<file path="src/rtl/tlb_maint_ctrl.sv">
// Sequencer for TLBP/TLBR/TLBWI/TLBWR: borrows the MMU search port, pulses
// CP0/TLB strobes in order, then waits a settle delay and requests a refetch.
module tlb_maint_ctrl #(
  parameter int TLBNUM       = 16,
  parameter int TLBNUM_WIDTH = $clog2(TLBNUM),
  parameter int WRITE_SETTLE = 2
) (
  input  logic                    clk,
  input  logic                    reset,
  input  logic                    op_valid,
  output logic                    op_ready,
  input  logic [1:0]              op_code,
  input  logic [31:0]             op_pc,
  output logic                    op_done,
  input  logic                    flush,
  output logic                    busy,
  input  logic [18:0]             entry_hi_vpn2,
  input  logic [7:0]              entry_hi_asid,
  output logic                    s_req,
  input  logic                    s_grant,
  output logic [18:0]             s_vpn2,
  output logic [7:0]              s_asid,
  input  logic                    s_found,
  input  logic [TLBNUM_WIDTH-1:0] s_index,
  output logic                    cp0_tlbp,
  output logic [TLBNUM_WIDTH:0]   cp0_tlbp_result,
  output logic                    cp0_tlbr,
  output logic                    cp0_tlbwr,
  output logic                    tlb_we,
  output logic                    refetch_req,
  output logic [31:0]             refetch_pc,
  input  logic                    refetch_ack
);

  typedef enum logic [2:0] {
    IDLE, PROBE, PROBE_WB, READ, WRITE, SETTLE, REFETCH
  } state_t;

  localparam logic [3:0] SETTLE_LD = 4'(WRITE_SETTLE);

  state_t     state, state_nxt, post_strobe;
  logic [1:0] op_code_q;
  logic [3:0] settle_cnt;
  logic       accept;

  assign accept   = op_valid && (state == IDLE) && !flush;
  assign s_vpn2   = entry_hi_vpn2;
  assign s_asid   = entry_hi_asid;
  assign busy     = ~op_ready;

  // A one-cycle settle skips SETTLE entirely so the refetch follows the strobe directly.
  assign post_strobe = (WRITE_SETTLE == 1) ? REFETCH : SETTLE;

  always_ff @(posedge clk) begin
    if (reset) begin
      state           <= IDLE;
      op_code_q       <= 2'b00;
      refetch_pc      <= 32'h0;
      cp0_tlbp_result <= {1'b1, {TLBNUM_WIDTH{1'b0}}};
      settle_cnt      <= 4'd0;
    end else begin
      state <= state_nxt;
      if (accept) begin
        op_code_q  <= op_code;
        refetch_pc <= op_pc + 32'd4;
      end
      if (state == PROBE && s_grant)
        cp0_tlbp_result <= {~s_found, s_found ? s_index : {TLBNUM_WIDTH{1'b0}}};
      if (state == READ || state == WRITE)
        settle_cnt <= SETTLE_LD;
      else if (state == SETTLE)
        settle_cnt <= settle_cnt - 4'd1;
    end
  end

  always_comb begin
    state_nxt   = state;
    op_ready    = 1'b0;
    op_done     = 1'b0;
    s_req       = 1'b0;
    cp0_tlbp    = 1'b0;
    cp0_tlbr    = 1'b0;
    tlb_we      = 1'b0;
    cp0_tlbwr   = 1'b0;
    refetch_req = 1'b0;
    case (state)
      IDLE: begin
        op_ready = 1'b1;
        if (accept) begin
          case (op_code)
            2'b00:   state_nxt = PROBE;
            2'b01:   state_nxt = READ;
            default: state_nxt = WRITE;
          endcase
        end
      end
      PROBE: begin
        s_req = 1'b1;
        // A grant wins over a same-cycle flush: the probe result is already captured.
        if (s_grant)    state_nxt = PROBE_WB;
        else if (flush) state_nxt = IDLE;
      end
      PROBE_WB: begin
        cp0_tlbp  = 1'b1;
        op_done   = 1'b1;
        state_nxt = IDLE;
      end
      READ: begin
        cp0_tlbr  = 1'b1;
        state_nxt = post_strobe;
      end
      WRITE: begin
        tlb_we    = 1'b1;
        cp0_tlbwr = (op_code_q == 2'b11);
        state_nxt = post_strobe;
      end
      SETTLE: begin
        if (flush) begin
          op_done   = 1'b1;
          state_nxt = IDLE;
        end else if (settle_cnt <= 4'd2) begin
          state_nxt = REFETCH;
        end
      end
      REFETCH: begin
        refetch_req = 1'b1;
        if (flush || refetch_ack) begin
          op_done   = 1'b1;
          state_nxt = IDLE;
        end
      end
      default: state_nxt = IDLE;
    endcase
  end

endmodule
</file>
<file path="config.mk">
export PLATFORM = asap7
export DESIGN_NAME = tlb_maint_ctrl
export DESIGN_NICKNAME = d
export VERILOG_FILES = /design/src/rtl/tlb_maint_ctrl.sv
export SDC_FILE = /design/constraint.sdc
export NUM_CORES = 1
export LEC_CHECK = 0
export BUFFER_PORTS_ARGS = -buffer_cell BUFx4_ASAP7_75t_R
export CAP_MARGIN = 15
export CORE_MARGIN = 1.2
export CORE_UTILIZATION = 50
export CORNER = BC
export DETAILED_ROUTE_END_ITERATION = 8
export PLACE_DENSITY = 0.89
export SLEW_MARGIN = 40
export SYNTH_ARGS = -nofsm -noshare
export SYNTH_HDL_FRONTEND = slang
export SYNTH_SLANG_ARGS = --single-unit
</file>
<file path="constraint.sdc">
# times in ps, capacitances in fF
create_clock -name clk -period 260 [get_ports clk]
set_input_delay 13 -clock clk [delete_from_list [all_inputs] [get_ports clk]]
set_output_delay 13 -clock clk [all_outputs]
set_load 2 [all_outputs]
</file>
Yosys cells after proc, flatten, opt, wreduce, memory -nomap -nowiden
Cells that the tools add are included.

Equal/unequal tests: 12. $add $sub $neg: 2. Mux-type cells: 21. Order comparisons: 1. Reductions and logical operators: 12. Bitwise gates (word level): 2.

Operators by type and width (count): 32-bit by 3-bit adder with 32-bit output (second input constant) (1); 3-bit two-way mux (6); 3-bit one-hot mux with 5 select lines (1); 3-bit equality test (second input constant) (3); 1-bit two-way mux (9); 3-bit by 2-bit equality test with 1-bit output (second input constant) (2); 3-bit one-hot mux with 2 select lines (1); 4-bit by 2-bit less-or-equal comparator with 1-bit output (second input constant) (1); 2-bit two-way mux (2); 4-bit two-way mux (1); 2-bit != test (second input constant) (2); 4-bit AND reduction (1); 2-bit OR reduction (2); 4-bit by 1-bit subtractor with 4-bit output (second input constant) (1); 3-bit by 1-bit equality test with 1-bit output (second input constant) (1); 1-bit logical AND (3); 3-bit zero test (1); 3-bit by 2-bit != test with 1-bit output (second input constant) (1); 3-bit != test (second input constant) (1); 1-bit one-hot mux with 3 select lines (1); 2-bit by 1-bit equality test with 1-bit output (second input constant) (1); 2-bit equality test (second input constant) (1); 2-bit zero test (1); 1-bit logical OR (2); other kinds (3) (4).

Output and inout bits: 73. Bits in registers: 46. Bits of input ports: 72. Word-level logic and storage cells: 56.

Longest topological paths before layout
Gate-level depths: netlist (run 1).

Depth in word-level cells: 5. Depth in mapped cells: 9. Gate-level depth less buffers: 6.

Worst setup path before layout (run 1)
Ideal clock, no wire load.

Path type: flip-flop to flip-flop. Start point: reg state[2]. End point: reg refetch_pc[27]. Required time: 244.6 ps. Setup time: 15.4 ps. Clock period less this slack: 193.6 ps. Cell stages (with the launch flop): 9. Slack: 66.4 ps. Arrival: 178.2 ps. Buffers on the path: 3. Cells stage by stage: DFFHQNx1 > INVx1 > OR2x2 > BUFx6f > OR3x1 > BUFx6f > BUFx6f > AO21x1 > AOI21x1.

Word-level cells in the longest chain between the ends: 3.

RTL lines: start, declared (RTL line 41) `state_t state, state_nxt, post_strobe;`; start signal, assigned (RTL line 62) `state <= state_nxt;`; 3-bit zero test (RTL line 46) `assign accept = op_valid && (state == IDLE) && !flush;`; 1-bit logical AND (2 in a row) (RTL line 46); end signal, assigned (RTL line 65) `refetch_pc <= op_pc + 32'd4;`; end, declared (RTL line 31) `output logic [31:0] refetch_pc,`.

No other way between the ends. A chain may end at the register's enable or synchronous reset.

Worst setup path in the final report (run 1)
Start point: reg state[0]. End point: out op_done.

Word-level cells in the longest chain between the ends: 2. Elaborated cells between the ends (all ways): 4. Those cells by class: eq/ne (3); mux (1).

RTL lines: 3-bit equality test or 3-bit by 2-bit equality test with 1-bit output (tied branches) (RTL line 86) `case (state)`; 1-bit one-hot mux with 3 select lines (*) (RTL line 86); end, declared (RTL line 14) `output logic op_done,`.

Every way passes the cells marked *; elsewhere a longest branch is shown, timed or not.

==> results of run 1 <==
-- cell usage after synthesis, drive strengths merged --
library cell,count
AND4,21
OA21,8
INV,53
OR5,1
OR4,3
AND5,11
AND3,24
OR2,9
AOI211,2
OR3,5
AO21,26
DFFHQN,46
XNOR2,25
NAND2,18
AOI21,19
OA211,22
NOR2,8
AND2,4
BUF,46
XOR2,2
-- worst max-delay path, cell delays in order (launching register included) --
cell      delay [ps]
DFFHQNx1          48
BUFx3             22
INVx1             17
AND3x1            30
AO21x1            15
AO21x1            14
BUFx4             18
-- registers in the layout, summed over array words and instances (netlist names) --
signal           flops
refetch_pc          32
settle_cnt           4
op_code_q            2
cp0_tlbp_result      5
state                3
-- per-stage QoR --
step / power (µW) / cells / utilization / worst slack, ps
finish: 1040 / 500 / 0.642 / 40.6
global route: 1080 / 500 / 0.642 / 33.8
CTS: 1050 / 499 / 0.641 / 41.6
floorplan: 808 / 353 / - / 66.4
detailed placement: 923 / 467 / 0.612 / 46.1
global placement: 916 / 467 / 0.612 / 50.0
-- metal layers --
layer | routed length, µm | part of all wire | vias up | track usage
M1 | - | - | 1334 | -
M2 | 334 | 0.36 | 1741 | 0.176
M3 | 441 | 0.47 | 221 | 0.165
M4 | 96 | 0.10 | 89 | 0.0321
M5 | 57 | 0.061 | 10 | 0.0307
M6 | 0 | 0 | 0 | 0.00233
M7 | 0 | 0 | - | 0
-- cell type report --
type | instances | area [µm²]
Inverter | 53 | 2.38
Clock buffer | 6 | 0.481
Fill cell | 441 | 29.3
Tap cell | 66 | 1.92
Clock inverter | 1 | 0.0729
Timing Repair Buffer | 120 | 11.4
Multi-Input combinational cell | 208 | 22.8
Sequential cell | 46 | 13.4
-- power breakdown --
part / internal (µW) / switching, µW
sequential: 361 / 29.7
combinational: 277 / 253
clock: 37.7 / 86.1
-- repair_timing --
action / CTS / global route
setup endpoints to repair: 0 / 0
hold endpoints to repair: 27 / 1
hold buffers: 25 / 1
-- kinds of logic after synthesis --
family          Yosys count  synth area share
xor+xnor                 27             0.101
compound gates           77             0.192
simple gates            104             0.240
flops                    46             0.313
buf+inv                  99             0.154
-- path summary, 6_finish.rpt --
kind,slack (ps),endpoint,startpoint
max,41,op_done,state[0]$_SDFFE_PP0P_
min,3,refetch_pc[2]$_SDFFE_PP0P_,op_pc[2]
max reg2reg,42,refetch_pc[31]$_SDFFE_PP0P_,state[1]$_SDFFE_PP0P_
min reg2reg,46,refetch_pc[21]$_SDFFE_PP0P_,refetch_pc[21]$_SDFFE_PP0P_
==> results.toml, run 1 <==
[placement]
numPortBuffers = 90
placed_cell_area_um2 = 50.1
place_congestion = 0.569
dp_hpwl_um = 705

[grt]
track_usage = 0.0831
grt_overflow_total = 0
grt_max_degree = 41
grt_pass1_wl_um = 1500
grt_pass1_vias = 3275

[timing]
rsz0062_at_grt = "no"
max_slew_margin = 0.666
drv_slew = 0
fin_crit_ps = 219
fmax_mhz = 4560
setup_viol = 0
worst_pin_slew_ps = 107
fin_crit_sh = 0.844
hold_slack_ps = 3.47
setup_tns_ps = 0
hold_viol = 0
finClkSkew_ps = 3.58

[detailed_routing]
ant_nets = 0
wirelength_um = 930
drc = 0
wire_per_inst_um = 1.86
dr.pass1.iters = 4
vias_per_cell = 6.79
drt-initial-drc-count = 134
num_vias = 3395

[floorplan]
fp.dieW_um = 11.7
boundaryPins = 145
die-area_um2 = 136
coreArea_um2 = 81.8
row_count = 33
die_h_um = 11.7
start_util = 0.523

[clocking]
post-cts-setup-buffer-count = 0
clk_pin_slew_ps = 31
cts_buffers = 5
root_buffer = "BUFx2"
clk_path_buf_depth = 2
cts_tree = "built"
insertion_delay_ps = 40
cts_sinks = 46
cts_max_level = 2
post_cts_resized = 0

[outcome]
status = "finished, final reports clean"

[pwr]
p_leak_uw = 0.0344
ir_drop_mv = 5.49
p_per_area_mw_per_mm2 = 19900

[finish]
layout_commonest_cell = "BUFx4"
areaGrowthSynthToFinish_pct = 22.7
design_area_um2 = 52.5
antennaDiodeCount = 0
mostFrequentLayoutCells = "BUFx4, INVx1, DFFHQNx1, BUFx2, AO21x1"
num-nets-final = 506
drive_above_1_share = 0.465

[critical_path]
critPathCaptureType = "output port"
critPathRequiredTime_ps = 247
critPathLaunchType = "flop"
critPathKind = "flop to output port"
arrival_ps = 206
rr_worst_depth = 6
crit_fanout = 8

[synth]
yosys.area.top_type_share = 0.313
synth-seq-cells = 46
synthCells = 353
synth_nets = 425
ys_top_cells_by_area = "DFFHQNx1, XNOR2x2, OA211x2"
avgSynthCellArea_um2 = 0.121
yosys.area.top_type = "DFFHQNx1"
yosys_warnings = 1
yosysUniqueCellTypes = 28
ys_seq_area_frac = 0.313
syn-cell-area_um2 = 42.8

[run]
drv_cap = 0

[min_path]
worst_hold_path_type = "input port to flop"
holdPathStages = 3
Note: power is estimated with default switching activity, not from simulation.
==> inputs of run 2 (changes only) <==
Settings changed: ABC_AREA set to 1, CORE_UTILIZATION 50 to 46, PLACE_DENSITY 0.89 to 0.84.
Clock period 260 ps to 200 ps, I/O delays scaled along.
==> results.toml, run 2 <==
[outcome]
status = "finished, final reports clean"

[floorplan]
fp.dieW_um = 12.8
die-area_um2 = 163
start_util = 0.481
coreArea_um2 = 102
boundaryPins = 145
die_h_um = 12.8
row_count = 37

[detailed_routing]
drt-initial-drc-count = 37
wire_per_inst_um = 1.64
ant_nets = 0
num_vias = 3818
drc = 0
vias_per_cell = 6.02
dr.pass1.iters = 3
wirelength_um = 1040

[synth]
synth_nets = 502
ys.flop_type = "DFFHQNx1"
avgSynthCellArea_um2 = 0.115
synthCells = 430
syn-cell-area_um2 = 49.3
yosys.area.top_type_share = 0.272
yosysUniqueCellTypes = 32
yosys_warnings = 1
ys_async_sr_fraction = 0
synth-seq-cells = 46
ys_seq_area_frac = 0.272
ys_top_cells_by_area = "DFFHQNx1, NAND2x1, NOR2x1"
synth_top_cells_by_count = "INVx1, NAND2x1, NOR2x1, DFFHQNx1, OA21x2"
yosys.area.top_type = "DFFHQNx1"

[critical_path]
arrival_ps = 182
critPathCaptureType = "output port"
critPathKind = "flop to output port"
r2r-end = "refetch_pc[26]$_SDFFE_PP0P_"
rr_worst_depth = 7
crit_start = "state[1]$_SDFFE_PP0P_"
critPathLaunchType = "flop"
crit_fanout = 6
setup.worst_path.end = "op_done"
reg2reg_slack_ps = 12
critPathRequiredTime_ps = 190
r2r-start = "state[0]$_SDFFE_PP0P_"

[finish]
reg_top3 = "refetch_pc: 32 flops, cp0_tlbp_result: 5 flops, settle_cnt: 4 flops"
num-nets-final = 631
largest_register_ff_count = 32
drive_above_1_share = 0.463
fillers = 518
antennaDiodeCount = 0
layout_commonest_cell = "BUFx4"
areaGrowthSynthToFinish_pct = 28.8
mostFrequentLayoutCells = "BUFx4, BUFx2, INVx1, NAND2x1, NOR2x1"
top_register = "refetch_pc"

[timing]
fin_crit_ps = 192
finClkSkew_ps = 3.26
worst_slack_ps = 8.05
drv_slew = 0
fin_crit_sh = 0.960
setup_tns_ps = 0
worst_pin_slew_ps = 54.1
fmax_mhz = 5210
setup_viol = 0
max_slew_margin = 0.831
rsz0062_at_grt = "no"
hold_viol = 0

[placement]
dp_hpwl_um = 824
numPortBuffers = 90
place_congestion = 0.519
pre_cts_slack_ps = 14.2

[pwr]
swShare = 0.366
p_per_area_mw_per_mm2 = 25000
p_int_uw = 1010
p_sw_uw = 582
ir_drop_mv = 11.5
seq_power_share = 0.337
finalPower_uw = 1590
p_clk_frac = 0.145
p_leak_uw = 0.0406
combPwrFrac = 0.518

[clocking]
clk_path_buf_depth = 2
cts_sinks = 46
cts_buffers = 5
root_buffer = "BUFx2"
cts_max_level = 2
clk_pin_slew_ps = 32
insertion_delay_ps = 42
cts_tree = "built"

[grt]
grt_pass1_vias = 3826
grt_overflow_total = 0
grt_max_degree = 34
grt_pass1_wl_um = 1730
track_usage = 0.0791

[min_path]
worst_hold_path_type = "input port to flop"

[run]
drv_cap = 0
run 2: critical path, stage by stage (launching register included):
cell	delay (ps)
DFFHQNx2	60
NAND2x2	24
INVx1	11
AO32x1	24
BUFx4	20
run 2: how the worst min path moves through the flow:
stage                     depth (start not counted)  slack [ps]             start                              end
after floorplan                                   2          14        s_index[0]  cp0_tlbp_result[0]$_SDFFE_PP0P_
after global placement                            0          20  entry_hi_asid[1]                        s_asid[1]
after detailed placement                          0          20  entry_hi_asid[1]                        s_asid[1]
after CTS                                         3         0.6          op_pc[5]       refetch_pc[5]$_SDFFE_PP0P_
after global routing                              3       0.001         op_pc[12]      refetch_pc[12]$_SDFFE_PP0P_
final                                             4           3           s_grant  cp0_tlbp_result[3]$_SDFFE_PP0P_
run 2: cell type report:
type,count,area (µm²),share of cell area
multi-input combinational,277,29.3,0.461
timing repair buffer,163,14.7,0.231
sequential,46,13.4,0.212
inverter,66,2.99,0.0471
tap,74,2.16,0.0340
clock buffer,7,0.875,0.0138
clock inverter,1,0.0729,0.00115
run 2: cells by family after synthesis:
family | synth area share
and+or+nand+nor | 0.320
buffers and inverters | 0.135
AOI/OAI and AO/OA | 0.211
DFF | 0.272
xor gates and xnor gates | 0.0618
run 2: repair_timing:
action | 4_1_cts | 5_1_grt
pin swaps | 0 | 1
resized for setup | 2 | 1
endpoints found under the setup margin | 3 | 1
hold endpoints to repair | 24 | 2
setup buffers | 1 | 0
hold buffers | 63 | 2
run 2: routing by layer:
metal,wire [µm],GRT usage,vias to the layer above
M3,505,0.162,189
M4,100,0.0310,95
M1,-,-,1570
M5,55,0.0289,6
M2,377,0.164,1958
M6,0,0.00115,0
M7,0,0,-
run 2: power groups by stage:
stage / sequential [µW] / clock (µW) / combinational, µW
after floorplan: 542 / 0 / 592
after global placement: 552 / 0 / 756
after detailed placement: 554 / 0 / 764
after CTS: 536 / 236 / 824
after global routing: 541 / 244 / 864
final: 536 / 231 / 824
run 2: through the flow:
step | util | std cells | hold slack, ps | cell area [µm²]
2_1_floorplan | - | 430 | 14.1 | 49.3
3_3_place_gp | 0.562 | 560 | 20.0 | 57.6
3_5_place_dp | 0.562 | 560 | 20.0 | 57.6
4_1_cts | 0.618 | 632 | 0.626 | 63.3
5_1_grt | 0.620 | 634 | 0.00148 | 63.5
6_report | 0.620 | 634 | 2.65 | 63.5
==> inputs of run 3 (changes only) <==
Settings changed: BUFFER_PORTS_ARGS -buffer_cell BUFx4_ASAP7_75t_R to not set, CORE_UTILIZATION 46 to 55, DONT_BUFFER_PORTS set to 1, PLACE_DENSITY 0.84 to 0.82, SKIP_LAST_GASP set to 1.
==> results.toml, run 3 (synthesized netlist as in run 2, its figures left out) <==
[finish]
areaGrowthSynthToFinish_pct = 17.5
reg_top3 = "refetch_pc: 32 flops, cp0_tlbp_result: 5 flops, settle_cnt: 4 flops"
num-nets-final = 589
mostFrequentLayoutCells = "BUFx2, INVx1, NAND2x1, NOR2x1, DFFHQNx1"
drive_above_1_share = 0.419
layout_commonest_cell = "BUFx2"
antennaDiodeCount = 0
largest_register_ff_count = 32
fillers = 429
top_register = "refetch_pc"

[critical_path]
critPathKind = "flop to flop"
crit_start = "state[1]$_SDFFE_PP0P_"
arrival_ps = 228
critPathRequiredTime_ps = 238
critPathLaunchType = "flop"
critPathBufInv = 3
path_cells = "INVx1 > AND3x1 > NOR2x2 > OA21x2 > BUFx2 > AOI21x1 > BUFx2"
cpPeakStageDelay_ps = 60
crit_fanout = 5
critPathCaptureType = "flop"
r2r-start = "state[1]$_SDFFE_PP0P_"
cp_top_family = "flip-flops"
critPathMostFrequentCell = "BUFx2"
critPathSlowestCell = "DFFHQNx2"

[timing]
fin_crit_ps = 190
rsz0062_at_grt = "no"
worst_pin_slew_ps = 79.6
setup_viol = 0
max_slew_margin = 0.751
finClkSkew_ps = 3.48
fin_crit_sh = 0.949
fmax_mhz = 5270
setup_tns_ps = 0
drv_slew = 0
hold_viol = 0

[detailed_routing]
wire_per_inst_um = 1.89
wirelength_um = 1110
m3_length_um = 548
ant_nets = 0
wl_m4_um = 145
drc = 0
dr.pass1.iters = 4
drt-initial-drc-count = 51
m2Wirelength_um = 350
num_vias = 3782
vias_per_cell = 6.45

[run]
drv_cap = 0

[min_path]
worst_hold_path_type = "input port to flop"
min_from = "op_pc[20]"

[clocking]
insertion_delay_ps = 42
cts_buffers = 5
clk_path_buf_depth = 2
cts_tree = "built"
clk_pin_slew_ps = 34
cts_max_level = 2
cts_sinks = 46
root_buffer = "BUFx2"

[floorplan]
boundaryPins = 145
row_count = 34
coreArea_um2 = 86.3
die_h_um = 11.9
fp.dieW_um = 11.9
die-area_um2 = 141
start_util = 0.572

[grt]
grt_pass1_wl_um = 1740
grt_overflow_total = 0
grt_pass1_vias = 3661
grt_max_degree = 24
track_usage = 0.0961

[placement]
dp_hpwl_um = 767
numPortBuffers = 0
place_congestion = 0.527

[outcome]
status = "finished, final reports clean"

[pwr]
p_per_area_mw_per_mm2 = 25900
p_leak_uw = 0.0358
ir_drop_mv = 9.52
finalPower_uw = 1500
run 3: cell count changes in the layout (fill, tap and decap cells not counted):
cell / change
NOR2x2: -1
BUFx10: +1
BUFx12: +1
BUFx4: -90
INVx5: +1
DFFHQNx1: -1
NOR2x1: +1
INVx2: -1
BUFx2: +46
DFFHQNx2: +1
run 3: power breakdown:
part	switching [µW]	internal (µW)
Sequential	54.7	484
Combinational	388	307
Clock	128	140
Total	571	930
run 3: tightest hold or removal path, cell delays in order:
cell,delay (ps)
BUFx2,11
BUFx2,14
OR2x2,15
AOI21x1,6
run 3: what timing repair did:
item	4_1_cts	5_1_grt
setup buffers	1	1
setup endpoints to repair	1	3
hold endpoints to repair	42	11
hold buffers	101	11
gates resized for setup	1	4
cloned	0	0
run 3: layout make-up:
cell class | count | area [µm²] | share of cell area
Sequential cell | 46 | 13.5 | 0.232
Clock buffer | 7 | 1.04 | 0.0179
Clock inverter | 1 | 0.102 | 0.00176
Tap cell | 68 | 1.98 | 0.0342
Timing Repair Buffer | 121 | 9.13 | 0.158
Inverter | 66 | 3.00 | 0.0518
Multi-Input combinational cell | 277 | 29.2 | 0.505
run 3: path summary, 6_finish.rpt:
check                           cells after the start                     endpoint  slack, ps
worst max-delay path                                7        state[0]$_SDFFE_PP0P_         10
worst min-delay path                                4  refetch_pc[20]$_SDFFE_PP0P_        0.4
worst max register to register                      7        state[0]$_SDFFE_PP0P_         10
worst min register to register                      1   refetch_pc[2]$_SDFFE_PP0P_         40
run 3: routing by layer:
| metal | GRT usage | part of all wire |
|---|---|---|
| M2 | 0.182 | 0.32 |
| M3 | 0.210 | 0.50 |
| M4 | 0.0382 | 0.13 |
| M5 | 0.0317 | 0.054 |
| M6 | 0.00318 | 0.00090 |
| M7 | 0 | 0 |
run 3: per-stage QoR:
step / area, µm² / cells / hold slack, ps / util / setup slack, ps
3_3_place_gp: 48.3 / 464 / 10.0 / 0.561 / 13.5
5_1_grt: 57.9 / 586 / -0.0658 / 0.672 / 3.12
6_report: 57.9 / 586 / 0.354 / 0.672 / 10.2
4_1_cts: 56.9 / 574 / -10.7 / 0.660 / 3.65
2_1_floorplan: 49.3 / 430 / 14.1 / - / 21.4
3_5_place_dp: 48.3 / 464 / 11.0 / 0.561 / 10.0
